## src/rtl/i2c_target_regfile.sv

```systemverilog
// I2C target with a 16 x 8-bit register file.
// Register 0 is read-only and returns DEV_ID; registers 1..15 are writable from the bus.
// A write is: START, address+W, pointer byte, data bytes..., STOP.
// A read is: START, address+R, data bytes..., master NACK, STOP (usually after a pointer write).
// Optional feature: define I2C_TARGET_AUTOINC_EN to advance the pointer after every data byte.
module i2c_target_regfile #(
   parameter logic [6:0] DEV_ADDR = 7'h53,
   parameter logic [7:0] DEV_ID   = 8'hE5
) (
   input  logic       clk,
   input  logic       reset_n,
   input  logic       scl_in,
   input  logic       sda_in,
   output logic       sda_oe,
   output logic       busy,
   output logic       wr_strobe,
   output logic [3:0] wr_index,
   output logic [7:0] wr_data,
   input  logic [3:0] rd_index,
   output logic [7:0] rd_data
);

   typedef enum logic [3:0] {
      IDLE,
      ADDR,
      ADDR_ACK,
      PTR,
      PTR_ACK,
      WDATA,
      WDATA_ACK,
      RDATA,
      RDATA_MACK
   } state_t;

   // Bus synchronizers and edge-detect history
   logic [1:0] scl_sync_q;
   logic [1:0] sda_sync_q;
   logic       scl_prev_q;
   logic       sda_prev_q;
   logic [1:0] warm_q;

   // Protocol state
   state_t     state_q;
   logic [3:0] bit_cnt_q;
   logic [7:0] shift_q;
   logic       rw_q;
   logic       mack_q;
   logic [3:0] ptr_q;
   logic       sda_oe_q;
   logic       busy_q;
   logic       wr_strobe_q;
   logic [3:0] wr_index_q;
   logic [7:0] wr_data_q;
   logic [7:0] rd_data_q;

   // Register file; entry 0 is never written, reads of index 0 return DEV_ID
   logic [7:0] regs_q [16];

   logic       scl_h;
   logic       sda_h;
   logic       bus_ok;
   logic       scl_rise;
   logic       scl_fall;
   logic       start_det;
   logic       stop_det;
   logic [3:0] ptr_step_d;
   logic [7:0] rd_byte_d;
   logic [7:0] wbyte_d;

   function automatic logic [7:0] reg_read(input logic [3:0] idx);
      return (idx == 4'd0) ? DEV_ID : regs_q[idx];
   endfunction

   // Two-flop synchronizers, edge history and a short warm-up so that the
   // reset value of the history flops cannot fake a START/STOP edge
   always_ff @(posedge clk or negedge reset_n) begin
      if (!reset_n) begin
         scl_sync_q <= 2'b11;
         sda_sync_q <= 2'b11;
         scl_prev_q <= 1'b1;
         sda_prev_q <= 1'b1;
         warm_q     <= 2'd0;
      end else begin
         scl_sync_q <= {scl_sync_q[0], scl_in};
         sda_sync_q <= {sda_sync_q[0], sda_in};
         scl_prev_q <= scl_sync_q[1];
         sda_prev_q <= sda_sync_q[1];
         if (warm_q != 2'd3) begin
            warm_q <= warm_q + 2'd1;
         end
      end
   end

   assign scl_h     = scl_sync_q[1];
   assign sda_h     = sda_sync_q[1];
   assign bus_ok    = (warm_q == 2'd3);
   assign scl_rise  = bus_ok &  scl_h & ~scl_prev_q;
   assign scl_fall  = bus_ok & ~scl_h &  scl_prev_q;
   assign start_det = bus_ok & scl_h & scl_prev_q &  sda_prev_q & ~sda_h;
   assign stop_det  = bus_ok & scl_h & scl_prev_q & ~sda_prev_q &  sda_h;

`ifdef I2C_TARGET_AUTOINC_EN
   assign ptr_step_d = ptr_q + 4'd1;
`else
   assign ptr_step_d = ptr_q;
`endif

   assign rd_byte_d = reg_read(ptr_q);
   assign wbyte_d   = {shift_q[6:0], sda_h};

   // Protocol FSM: bits shift in on SCL rise, SDA drive changes on SCL fall
   always_ff @(posedge clk or negedge reset_n) begin
      if (!reset_n) begin
         state_q     <= IDLE;
         bit_cnt_q   <= 4'd0;
         shift_q     <= 8'h00;
         rw_q        <= 1'b0;
         mack_q      <= 1'b0;
         ptr_q       <= 4'd0;
         sda_oe_q    <= 1'b0;
         busy_q      <= 1'b0;
         wr_strobe_q <= 1'b0;
         wr_index_q  <= 4'd0;
         wr_data_q   <= 8'h00;
      end else begin
         wr_strobe_q <= 1'b0;
         if (stop_det) begin
            state_q   <= IDLE;
            sda_oe_q  <= 1'b0;
            busy_q    <= 1'b0;
            bit_cnt_q <= 4'd0;
         end else if (start_det) begin
            state_q   <= ADDR;
            sda_oe_q  <= 1'b0;
            bit_cnt_q <= 4'd0;
         end else begin
            case (state_q)
               IDLE: begin
                  sda_oe_q <= 1'b0;
               end
               ADDR, PTR, WDATA: begin
                  if (scl_rise && (bit_cnt_q < 4'd8)) begin
                     shift_q   <= wbyte_d;
                     bit_cnt_q <= bit_cnt_q + 4'd1;
                     if ((state_q == WDATA) && (bit_cnt_q == 4'd7)) begin
                        if (ptr_q != 4'd0) begin
                           wr_strobe_q <= 1'b1;
                           wr_index_q  <= ptr_q;
                           wr_data_q   <= wbyte_d;
                        end
                        ptr_q <= ptr_step_d;
                     end
                  end else if (scl_fall && (bit_cnt_q == 4'd8)) begin
                     bit_cnt_q <= 4'd0;
                     if (state_q == ADDR) begin
                        if (shift_q[7:1] == DEV_ADDR) begin
                           sda_oe_q <= 1'b1;
                           busy_q   <= 1'b1;
                           rw_q     <= shift_q[0];
                           state_q  <= ADDR_ACK;
                        end else begin
                           state_q  <= IDLE;
                        end
                     end else if (state_q == PTR) begin
                        ptr_q    <= shift_q[3:0];
                        sda_oe_q <= 1'b1;
                        state_q  <= PTR_ACK;
                     end else begin
                        sda_oe_q <= 1'b1;
                        state_q  <= WDATA_ACK;
                     end
                  end
               end
               ADDR_ACK: begin
                  if (scl_fall) begin
                     bit_cnt_q <= 4'd0;
                     if (rw_q) begin
                        shift_q  <= rd_byte_d;
                        sda_oe_q <= ~rd_byte_d[7];
                        state_q  <= RDATA;
                     end else begin
                        sda_oe_q <= 1'b0;
                        state_q  <= PTR;
                     end
                  end
               end
               PTR_ACK, WDATA_ACK: begin
                  if (scl_fall) begin
                     sda_oe_q  <= 1'b0;
                     bit_cnt_q <= 4'd0;
                     state_q   <= WDATA;
                  end
               end
               RDATA: begin
                  if (scl_rise) begin
                     bit_cnt_q <= bit_cnt_q + 4'd1;
                  end else if (scl_fall) begin
                     if (bit_cnt_q == 4'd8) begin
                        sda_oe_q  <= 1'b0;
                        bit_cnt_q <= 4'd0;
                        ptr_q     <= ptr_step_d;
                        state_q   <= RDATA_MACK;
                     end else begin
                        shift_q  <= {shift_q[6:0], 1'b0};
                        sda_oe_q <= ~shift_q[6];
                     end
                  end
               end
               RDATA_MACK: begin
                  if (scl_rise) begin
                     mack_q <= ~sda_h;
                  end else if (scl_fall) begin
                     bit_cnt_q <= 4'd0;
                     if (mack_q) begin
                        shift_q  <= rd_byte_d;
                        sda_oe_q <= ~rd_byte_d[7];
                        state_q  <= RDATA;
                     end else begin
                        sda_oe_q <= 1'b0;
                        state_q  <= IDLE;
                     end
                  end
               end
               default: begin
                  sda_oe_q <= 1'b0;
                  state_q  <= IDLE;
               end
            endcase
         end
      end
   end

   // Register file update, one clk behind wr_strobe so a same-clk local read sees the old value
   always_ff @(posedge clk or negedge reset_n) begin
      if (!reset_n) begin
         for (int i = 0; i < 16; i++) begin
            regs_q[i] <= 8'h00;
         end
      end else if (wr_strobe_q && (wr_index_q != 4'd0)) begin
         regs_q[wr_index_q] <= wr_data_q;
      end
   end

   // Local registered readback port
   always_ff @(posedge clk or negedge reset_n) begin
      if (!reset_n) begin
         rd_data_q <= 8'h00;
      end else begin
         rd_data_q <= reg_read(rd_index);
      end
   end

   assign sda_oe    = sda_oe_q;
   assign busy      = busy_q;
   assign wr_strobe = wr_strobe_q;
   assign wr_index  = wr_index_q;
   assign wr_data   = wr_data_q;
   assign rd_data   = rd_data_q;

endmodule

```

## config.mk

```make
export PLATFORM = asap7
export DESIGN_NAME = i2c_target_regfile
export DESIGN_NICKNAME = d
export VERILOG_FILES = /design/src/rtl/i2c_target_regfile.sv
export SDC_FILE = /design/constraint.sdc
export NUM_CORES = 1
export LEC_CHECK = 0
export ABC_CLOCK_PERIOD_IN_PS = 1000
export BUFFER_PORTS_ARGS = -buffer_cell BUFx2_ASAP7_75t_R
export CAP_MARGIN = 40
export CORE_MARGIN = 1
export CORE_UTILIZATION = 55
export CORNER = TC
export CTS_CLUSTER_DIAMETER = 30
export CTS_CLUSTER_SIZE = 16
export DETAILED_ROUTE_END_ITERATION = 10
export MAX_ROUTING_LAYER = M5
export PLACE_DENSITY = 0.74
export SYNTH_ARGS = -nofsm -noshare
export SYNTH_HDL_FRONTEND = slang
export SYNTH_SLANG_ARGS = --single-unit
export TNS_END_PERCENT = 10
```

## constraint.sdc

```tcl
# times in ps, capacitances in fF
create_clock -name clk -period 1000 [get_ports clk]
set_clock_uncertainty 10 [all_clocks]
set_input_delay 50 -clock clk [delete_from_list [all_inputs] [get_ports clk]]
set_output_delay 50 -clock clk [all_outputs]
set_load 1 [all_outputs]
```

==> results.sh, run 1 <==
export IMPL_status="completed"
export IMPL_num_vias=11800
export IMPL_slew_headroom=0.243
export IMPL_htree_levels=4
export IMPL_gp_congestion=0.684
export IMPL_portBuffers=30
export IMPL_wirelength_um=3780
export IMPL_rsz0062_at_grt="false"
export IMPL_cts_num_sinks=173
export IMPL_die_area_um2=351
export IMPL_die_h_um=18.7
export IMPL_power_density_nw_per_um2=2620
export IMPL_drc=0
export IMPL_ys_ff_latch=173
export IMPL_setup_viol=0
export IMPL_clkLatencyLatePin_ps=87
export IMPL_drt_pass1_iter_count=4
export IMPL_drtAntennaViolNets=0
export IMPL_cp_data_arrival_time_ps=463
export IMPL_crit_path_end_kind="flip-flop"
export IMPL_cp_required_ps=1069
export IMPL_grt_pass1_wl_um=5710
export IMPL_cp_max_fo=45
export IMPL_synth_cells=1178
export IMPL_p_leak_uw=0.138
export IMPL_finalWorstSetupSlack_ps=606
export IMPL_initial_utilization=0.561
export IMPL_grt_overflow=0
export IMPL_critical_path_class="reg -> reg"
export IMPL_routedWlPerCell_um=2.58
export IMPL_timing_fmax_mhz=2540
export IMPL_layout_drive_gt1_share=0.307
export IMPL_synthesis_area_um2=154
export IMPL_syn_to_final_growth_pct=9.48
export IMPL_post_place_ws_ps=572
export IMPL_io_pins=31
export IMPL_min_path_type="in -> reg"
export IMPL_worstSetupStartpointType="flip-flop"
export IMPL_dp_hpwl_um=2590
export IMPL_finalCoreUtilization=0.614
export IMPL_final_nets=1342
export IMPL_first_iter_violations=456
export IMPL_core_um2=275
export IMPL_fp_dieW_um=18.7
export IMPL_period_needed_ps=394
export IMPL_path_clk_slew_ps=17
export IMPL_yosys_warnings=1
export IMPL_avgViaCountPerCell=8.04
export IMPL_fin_tns_setup_ps=0
export IMPL_grt_pass1_vias=9729
export IMPL_finalHoldViolations=0
export IMPL_row_count=61
export IMPL_fin_crit_sh=0.394
export IMPL_cts_buffers=17
export IMPL_cts_tree="built"
export IMPL_grt_max_degree=105
export IMPL_grtUsageTotal=0.173
export IMPL_post_cts_setup_buffer_count=0
export IMPL_slew_viol_final=0
export IMPL_clock_path_buffers=2
export IMPL_irDropWorstVdd_mv=2.32
export IMPL_synth_seq_area_share=0.425
export IMPL_diodes=0
export IMPL_syn_area_per_cell_um2=0.131
export IMPL_root_buffer="BUFx4"
export IMPL_tightest_slew_ps=242
export IMPL_drv_cap=0
export IMPL_post_synth_num_cell_types=33
==> layout make-up <==
cell class	instances	area, µm²
Multi-Input combinational cell	777	76.0
Tap cell	122	3.56
Clock inverter	10	0.816
Inverter	141	6.18
Tie cell	173	7.57
Sequential cell	173	65.6
Timing Repair Buffer	51	5.29
Fill cell	1524	106
Clock buffer	20	3.79
==> cells in the mapped netlist <==
cell type,count,area [µm²]
INVx2,1,0.0583
NOR3x1,2,0.321
OA22x2,4,0.583
AND4x1,9,0.919
XNOR2x2,2,0.321
NAND2x1,175,15.3
AND2x2,23,2.01
AO21x1,75,6.56
BUFx6f,1,0.146
AND3x1,17,1.49
TIEHIx1,1,0.0437
AND3x2,1,0.102
BUFx3,2,0.175
NOR2x1,22,1.92
OA211x2,111,12.9
BUFx2,83,6.05
OAI22x1,2,0.292
DFFASRHQNx1,173,65.6
AOI21x1,3,0.350
OAI21x1,14,1.63
AO32x1,6,0.700
AO22x1,3,0.394
OR5x1,1,0.117
INVx1,140,6.12
XOR2x2,1,0.160
OA21x2,166,16.9
OR4x1,13,1.33
AO221x1,5,0.729
OR3x1,96,8.40
AND5x1,1,0.117
OR2x2,23,2.01
NAND3x1,1,0.160
AOI211x1,1,0.175
==> sequential cells by signal (all words and copies together), names as in the netlist, 4 cells and up <==
name and flops:
wr_index 4, rd_data 8, state_q 4, ptr_q 4, shift_q 8, wr_data 8, regs_q 120, bit_cnt_q 4
==> final timing paths <==
check / from / slack [ps] / to / cells past startpoint
max reg2reg: ptr_q[0] / 606 / shift_q[5] / 8
min reg2reg: sda_sync_q[0] / 35 / sda_sync_q[1] / 1
max in group asynchronous: reset_n / 734 / ptr_q[1] / 5
min: rd_index[3] / 9 / rd_data[1] / 4
min in group asynchronous: reset_n / 13 / bit_cnt_q[2] / 3
max: ptr_q[0] / 606 / shift_q[5] / 8
==> kinds of logic (layout without fill, tap and decap cells) <==
kind of cell              Yosys count  after routing  share of synthesized area
and+or+nand+nor                   384            384                      0.222
xor gates and xnor gates            3              3                    0.00312
AOI/OAI and AO/OA                 390            390                      0.268
buffers and inverters             227            222                     0.0814
DFF                               173            173                      0.425
other                               1            173                   0.000284
==> metal layers <==
metal	GRT usage	vias up	wire length (µm)
M7	-	-	0
M6	-	0	0
M5	0.0208	0	62
M4	0.0323	66	501
M3	0.250	1012	1810
M2	0.350	6565	1410
M1	-	4154	-
==> critical path, cell delays in order (launching register included) <==
cell and delay (ps):
DFFASRHQNx1 68, BUFx3 54, BUFx24 48, NAND2x1 13
OA211x2 37, OR3x1 34, OA211x2 41, OR4x1 38
AO22x1 27
==> cells in the final DEF (no fill, tap or decap), drive strengths merged <==
master and instances:
AO21 75, NAND3 1, XNOR2 2, AO221 5
AND3 18, INV 151, TIEHI 173, OR2 23
AND4 9, NOR3 2, AOI211 1, XOR2 1
AO22 3, OA21 166, DFFASRHQN 173, AND2 23
OA22 4, AND5 1, NOR2 22, AOI21 3
OAI22 2, AO32 6, BUF 71, OAI21 14
OR3 96, NAND2 175, OA211 111, OR4 13
OR5 1
==> what timing repair did <==
| action | 4_1_cts | 5_1_grt |
|---|---|---|
| resized for setup | 0 | 0 |
| hold endpoints to repair | 62 | 4 |
| hold buffers | 10 | 2 |
==> metrics by stage <==
step                hold slack [ps]  total power, µW  cells  area (µm²)
floorplan                      13.3              266   1350         162
global placement               36.8              279   1421         162
detailed placement             37.4              281   1425         163
CTS                           0.109              440   1465         169
global route                   4.53              454   1467         169
finish                         8.74              442   1467         169
==> power breakdown <==
part           leakage, µW  internal [µW]  total, µW  switching [µW]
Combinational        0.106           58.1        127            68.4
Sequential          0.0253            138        154            16.4
Clock              0.00650           81.9        161            79.2
Total                0.138            278        442             164
Power figures use the tool's default switching activity.
==> inputs of run 2 (changes only) <==
--- a/config.mk
+++ b/config.mk
@@ -5,7 +5,8 @@
 export SDC_FILE = /design/constraint.sdc
 export NUM_CORES = 1
 export LEC_CHECK = 0
-export ABC_CLOCK_PERIOD_IN_PS = 1000
+export ABC_AREA = 1
+export ABC_CLOCK_PERIOD_IN_PS = 400
 export BUFFER_PORTS_ARGS = -buffer_cell BUFx2_ASAP7_75t_R
 export CAP_MARGIN = 40
 export CORE_MARGIN = 1
==> constraint.sdc (replaced) <==
# times in ps, capacitances in fF
create_clock -name clk -period 400 [get_ports clk]
set_clock_uncertainty 10 [all_clocks]
set_input_delay 20 -clock clk [delete_from_list [all_inputs] [get_ports clk]]
set_output_delay 20 -clock clk [all_outputs]
set_load 1 [all_outputs]
==> results.sh, run 2 <==
export IMPL_worstReg2RegEnd="wr_index[3]"
export IMPL_cp_data_arrival_time_ps=444
export IMPL_synth_top_area_cell="DFFASRHQNx1"
export IMPL_rsz0062_at_grt="false"
export IMPL_yosys_warnings=1
export IMPL_clock_path_buffers=2
export IMPL_synthesis_area_um2=155
export IMPL_slowest_delay_ps=66
export IMPL_min_path_cells=6
export IMPL_grt_pass1_vias=9791
export IMPL_avgViaCountPerCell=7.61
export IMPL_drt_pass1_iter_count=4
export IMPL_drv_cap=0
export IMPL_synth_seq_area_share=0.423
export IMPL_synth_cells=1142
export IMPL_final_cell_mix="201 x AO21x1, 195 x NOR2x1, 173 x DFFASRHQNx1, 173 x TIEHIx1, 100 x INVx1"
export IMPL_fin_tns_setup_ps=0
export IMPL_dp_cells=1409
export IMPL_grtUsageTotal=0.167
export IMPL_p_leak_uw=0.126
export IMPL_regMostFlops="regs_q"
export IMPL_synth_most_common_cell="AO21x1"
export IMPL_root_buffer="BUFx4"
export IMPL_first_iter_violations=288
export IMPL_post_cts_setup_buffer_count=0
export IMPL_initial_utilization=0.563
export IMPL_largest_register_ffs=120
export IMPL_cts_num_sinks=173
export IMPL_netlist_top_cells_count="201 x AO21x1, 195 x NOR2x1, 173 x DFFASRHQNx1"
export IMPL_wirelength_um=3620
export IMPL_row_count=61
export IMPL_reg2reg_setup_slack_ps=27
export IMPL_worstSetupStartpointType="flip-flop"
export IMPL_core_um2=276
export IMPL_syn_to_final_growth_pct=10.8
export IMPL_path_buf_inv=2
export IMPL_routedWlPerCell_um=2.47
export IMPL_num_vias=11100
export IMPL_worstHoldEndpoint="scl_sync_q[0]"
export IMPL_clkLatencyLatePin_ps=90
export IMPL_grt_overflow=0
export IMPL_ys_ff_latch=173
export IMPL_cp_common_cell="NAND2x2"
export IMPL_rr_worst_depth=8
export IMPL_fp_dieW_um=18.8
export IMPL_synth_area_leaders="DFFASRHQNx1 42%, AO21x1 11%, NOR2x1 11%"
export IMPL_cp_required_ps=471
export IMPL_drc=0
export IMPL_irDropWorstVdd_mv=2.89
export IMPL_post_synth_num_cell_types=35
export IMPL_finalCoreUtilization=0.623
export IMPL_n_fill_cell=1478
export IMPL_cp_num_cells=8
export IMPL_grt_max_degree=77
export IMPL_final_nets=1336
export IMPL_instances_no_fill=1462
export IMPL_worstHoldStart="scl_in"
export IMPL_htree_levels=4
export IMPL_die_area_um2=353
export IMPL_status="completed"
export IMPL_yosysTopAreaCellShare=0.423
export IMPL_ys_flop_type="DFFASRHQNx1"
export IMPL_path_clk_slew_ps=19
export IMPL_critical_path_class="reg -> reg"
export IMPL_gp_congestion=0.679
export IMPL_tightest_slew_ps=212
export IMPL_cts_tree="built"
export IMPL_diodes=0
export IMPL_path_cells="BUFx6f -> NAND2x2 -> INVx2 -> AND2x2 -> NOR3x1 -> NAND2x2 -> NOR2x1 -> AO21x1"
export IMPL_power_density_nw_per_um2=5440
export IMPL_slew_headroom=0.336
export IMPL_final_common_cell="AO21x1"
export IMPL_period_needed_ps=373
export IMPL_die_h_um=18.8
export IMPL_min_path_type="in -> reg"
export IMPL_timing_fmax_mhz=2680
export IMPL_async_flop_share=1.00
export IMPL_slowest_stage="DFFASRHQNx1"
export IMPL_cts_buffers=17
export IMPL_r2r_start="ptr_q[1]"
export IMPL_whs_ps=5.55
export IMPL_syn_area_per_cell_um2=0.136
export IMPL_io_pins=31
export IMPL_portBuffers=30
export IMPL_slew_viol_final=0
export IMPL_postCtsHoldBufs=22
export IMPL_cp_top_family="simple AND/OR/NAND/NOR gates"
export IMPL_grt_pass1_wl_um=5520
export IMPL_layout_drive_gt1_share=0.151
export IMPL_drtAntennaViolNets=0
export IMPL_cp_max_fo=34
export IMPL_finalHoldViolations=0
export IMPL_crit_path_end_kind="flip-flop"
export IMPL_setup_viol=0
export IMPL_dp_hpwl_um=2470
export IMPL_startpoint="ptr_q[1]"
export IMPL_fin_crit_sh=0.932
-- run 2: power breakdown --
group / total, µW / internal [µW] / switching [µW]
Clock: 432 / 213 / 219
Combinational: 162 / 52.8 / 109
Sequential: 342 / 321 / 21.1
-- run 2: cell type report --
cell class | count | area [µm²] | area share
tie | 173 | 7.57 | 0.0440
sequential | 173 | 65.6 | 0.382
clock buffer | 19 | 3.75 | 0.0218
tap | 122 | 3.56 | 0.0207
timing repair buffer | 75 | 6.12 | 0.0356
inverter | 113 | 5.18 | 0.0301
multi-input combinational | 775 | 78.2 | 0.455
clock inverter | 12 | 1.92 | 0.0112
-- run 2: worst max path at each step --
stage | slack, ps | end
floorplan | 83 | shift_q[0]
global placement | 64 | shift_q[5]
detailed placement | 58 | shift_q[5]
CTS | 55 | shift_q[5]
global route | 26 | wr_data[7]
finish | 27 | wr_index[3]
-- run 2: tightest hold or removal path, delay by kind of cell --
kind | cells | cell delay, ps
buffers and inverters | 6 | 100
-- run 2: layer usage --
metal	wire [µm]	track usage	up-vias
M6	0	-	0
M4	444	0.0299	57
M2	1260	0.306	6245
M5	65	0.0244	0
M7	0	-	-
M3	1840	0.267	833
M1	-	-	3992
-- run 2: cells by family after synthesis --
group,synth area share
AOI/OAI and AO/OA,0.292
DFF,0.423
xor gates and xnor gates,0.00207
other,0.000282
buffers and inverters,0.0729
and+or+nand+nor,0.211
-- run 2: per-stage QoR --
| stage | instance area (µm²) | worst slack [ps] | power [µW] |
|---|---|---|---|
| final | 172 | 27.2 | 936 |
| after global routing | 172 | 26.2 | 960 |
| after CTS | 172 | 55.0 | 936 |
| after detailed placement | 165 | 57.5 | 506 |
| after global placement | 165 | 64.3 | 505 |
| after floorplan | 163 | 82.9 | 473 |
==> inputs of run 3 (changes only) <==
--- a/config.mk
+++ b/config.mk
@@ -7,9 +7,9 @@
 export LEC_CHECK = 0
 export ABC_AREA = 1
 export ABC_CLOCK_PERIOD_IN_PS = 400
-export BUFFER_PORTS_ARGS = -buffer_cell BUFx2_ASAP7_75t_R
+export BUFFER_PORTS_ARGS = -buffer_cell BUFx3_ASAP7_75t_R
 export CAP_MARGIN = 40
-export CORE_MARGIN = 1
+export CORE_MARGIN = 0.75
 export CORE_UTILIZATION = 55
 export CORNER = TC
 export CTS_CLUSTER_DIAMETER = 30
==> results.sh, run 3 (synthesis results as in run 2) <==
export IMPL_status="completed"
export IMPL_fp_dieW_um=18.3
export IMPL_avgViaCountPerCell=7.65
export IMPL_cts_num_sinks=173
export IMPL_rsz0062_at_grt="false"
export IMPL_register_area_um2=65.6
export IMPL_internal_power_uw=611
export IMPL_wirelength_um=3630
export IMPL_io_pins=31
export IMPL_worstHoldStart="rd_index[1]"
export IMPL_gp_congestion=0.668
export IMPL_first_iter_violations=296
export IMPL_n_fill_cell=1503
export IMPL_r2r_start="state_q[2]"
export IMPL_p_sw_frac=0.354
export IMPL_routedWlPerCell_um=2.48
export IMPL_p_switching_uw=335
export IMPL_postCtsHoldBufs=28
export IMPL_final_cell_mix="201 x AO21x1, 195 x NOR2x1, 173 x DFFASRHQNx1, 173 x TIEHIx1, 100 x INVx1"
export IMPL_setup_viol=0
export IMPL_tightest_slew_ps=220
export IMPL_post_cts_setup_buffer_count=0
export IMPL_slowest_stage="DFFASRHQNx1"
export IMPL_p_leak_uw=0.128
export IMPL_dp_hpwl_um=2450
export IMPL_regMostFlops="regs_q"
export IMPL_timing_fmax_mhz=2840
export IMPL_path_buf_inv=1
export IMPL_place_area_um2=165
export IMPL_irDropWorstVdd_mv=3.15
export IMPL_initial_utilization=0.563
export IMPL_drv_cap=0
export IMPL_final_nets=1340
export IMPL_multi_input_area_um2=78.2
export IMPL_layout_drive_gt1_share=0.153
export IMPL_slowest_delay_ps=83
export IMPL_clkLatencyLatePin_ps=88
export IMPL_clockPowerShare=0.464
export IMPL_combPwrFrac=0.174
export IMPL_period_needed_ps=353
export IMPL_row_count=61
export IMPL_die_h_um=18.3
export IMPL_path_clk_slew_ps=18
export IMPL_grt_pass1_wl_um=5500
export IMPL_largest_register_ffs=120
export IMPL_min_path_type="in -> reg"
export IMPL_cp_required_ps=455
export IMPL_worstSetupStartpointType="flip-flop"
export IMPL_drc=0
export IMPL_cp_max_fo=8
export IMPL_grtUsageTotal=0.173
export IMPL_cp_data_arrival_time_ps=408
export IMPL_fin_tns_setup_ps=0
export IMPL_fin_crit_sh=0.882
export IMPL_slew_headroom=0.312
export IMPL_startpoint="state_q[2]"
export IMPL_die_area_um2=335
export IMPL_final_common_cell="AO21x1"
export IMPL_power_frac_seq=0.361
export IMPL_slew_viol_final=0
export IMPL_num_vias=11200
export IMPL_htree_levels=4
export IMPL_diodes=0
export IMPL_root_buffer="BUFx4"
export IMPL_grt_overflow=0
export IMPL_drt_pass1_iter_count=4
export IMPL_clock_path_buffers=2
export IMPL_cts_tree="built"
export IMPL_crit_path_end_kind="flip-flop"
export IMPL_core_um2=276
export IMPL_cp_top_family="simple AND/OR/NAND/NOR gates"
export IMPL_drtAntennaViolNets=0
export IMPL_power_density_nw_per_um2=5480
export IMPL_portBuffers=30
export IMPL_finalHoldViolations=0
export IMPL_syn_to_final_growth_pct=11.2
export IMPL_grt_max_degree=91
export IMPL_grt_pass1_vias=9787
export IMPL_path_cells="INVx2 -> NOR2x1 -> NAND2x2 -> NAND2x2 -> NOR2x1 -> NOR2x1 -> NAND2x2 -> NOR3x1 -> AOI21x1"
export IMPL_final_area_um2=173
export IMPL_cts_buffers=17
export IMPL_critical_path_class="reg -> reg"
run 3: cell count changes in the layout (fill, tap and decap cells not counted), moves of 2 or more:
cell	change
BUFx10	+2
BUFx2	-23
CKINVDCx6p67	-2
BUFx3	+26
INVx5	+3
INVx6	-4
run 3: layout make-up:
type                    count  share of cell area
clock buffers              22              0.0251
well taps                 122              0.0206
inverters                 113              0.0300
flip-flops and latches    173               0.380
clock inverters             9             0.00760
repair buffers             79              0.0398
multi-input cells         775               0.453
tie cells                 173              0.0438
run 3: power by group through the flow:
stage	registers (µW)	clock network (µW)	logic, µW
4_1_cts	342	442	163
2_1_floorplan	346	0	127
3_5_place_dp	349	0	157
5_1_grt	343	459	173
3_3_place_gp	350	0	156
6_report	342	439	165
run 3: worst paths after layout:
check | to | slack, ps | depth (start not counted)
min in group asynchronous | scl_sync_q[1] | 6 | 6
min reg2reg | scl_sync_q[1] | 36 | 1
max reg2reg | shift_q[3] | 47 | 9
max in group asynchronous | regs_q[51] | 281 | 6
min | rd_data[0] | 4 | 5
max | shift_q[3] | 47 | 9
run 3: worst register-to-register path, delay by kind of cell, from the launching register on:
kind / cells / stage delay (ps)
DFF: 1 / 83
and+or+nand+nor: 7 / 197
buffers and inverters: 1 / 23
AOI/OAI and AO/OA: 1 / 16
run 3: metrics by stage:
| step | worst slack, ps | hold slack (ps) | utilization | cells | power [µW] |
|---|---|---|---|---|---|
| finish | 47.3 | 4.39 | 0.626 | 1466 | 946 |
| detailed placement | 51.6 | 14.1 | 0.598 | 1407 | 507 |
| CTS | 51.3 | 1.32 | 0.626 | 1466 | 947 |
| floorplan | 82.9 | -16.7 | - | 1314 | 473 |
| global route | 32.7 | 0.414 | 0.626 | 1466 | 974 |
| global placement | 62.2 | 14.1 | 0.598 | 1407 | 506 |
run 3: metal layers:
metal	global-route usage	wire length [µm]
M2	0.317	1290
M3	0.276	1860
M4	0.0312	420
M5	0.0224	60
M6	-	0
M7	-	0
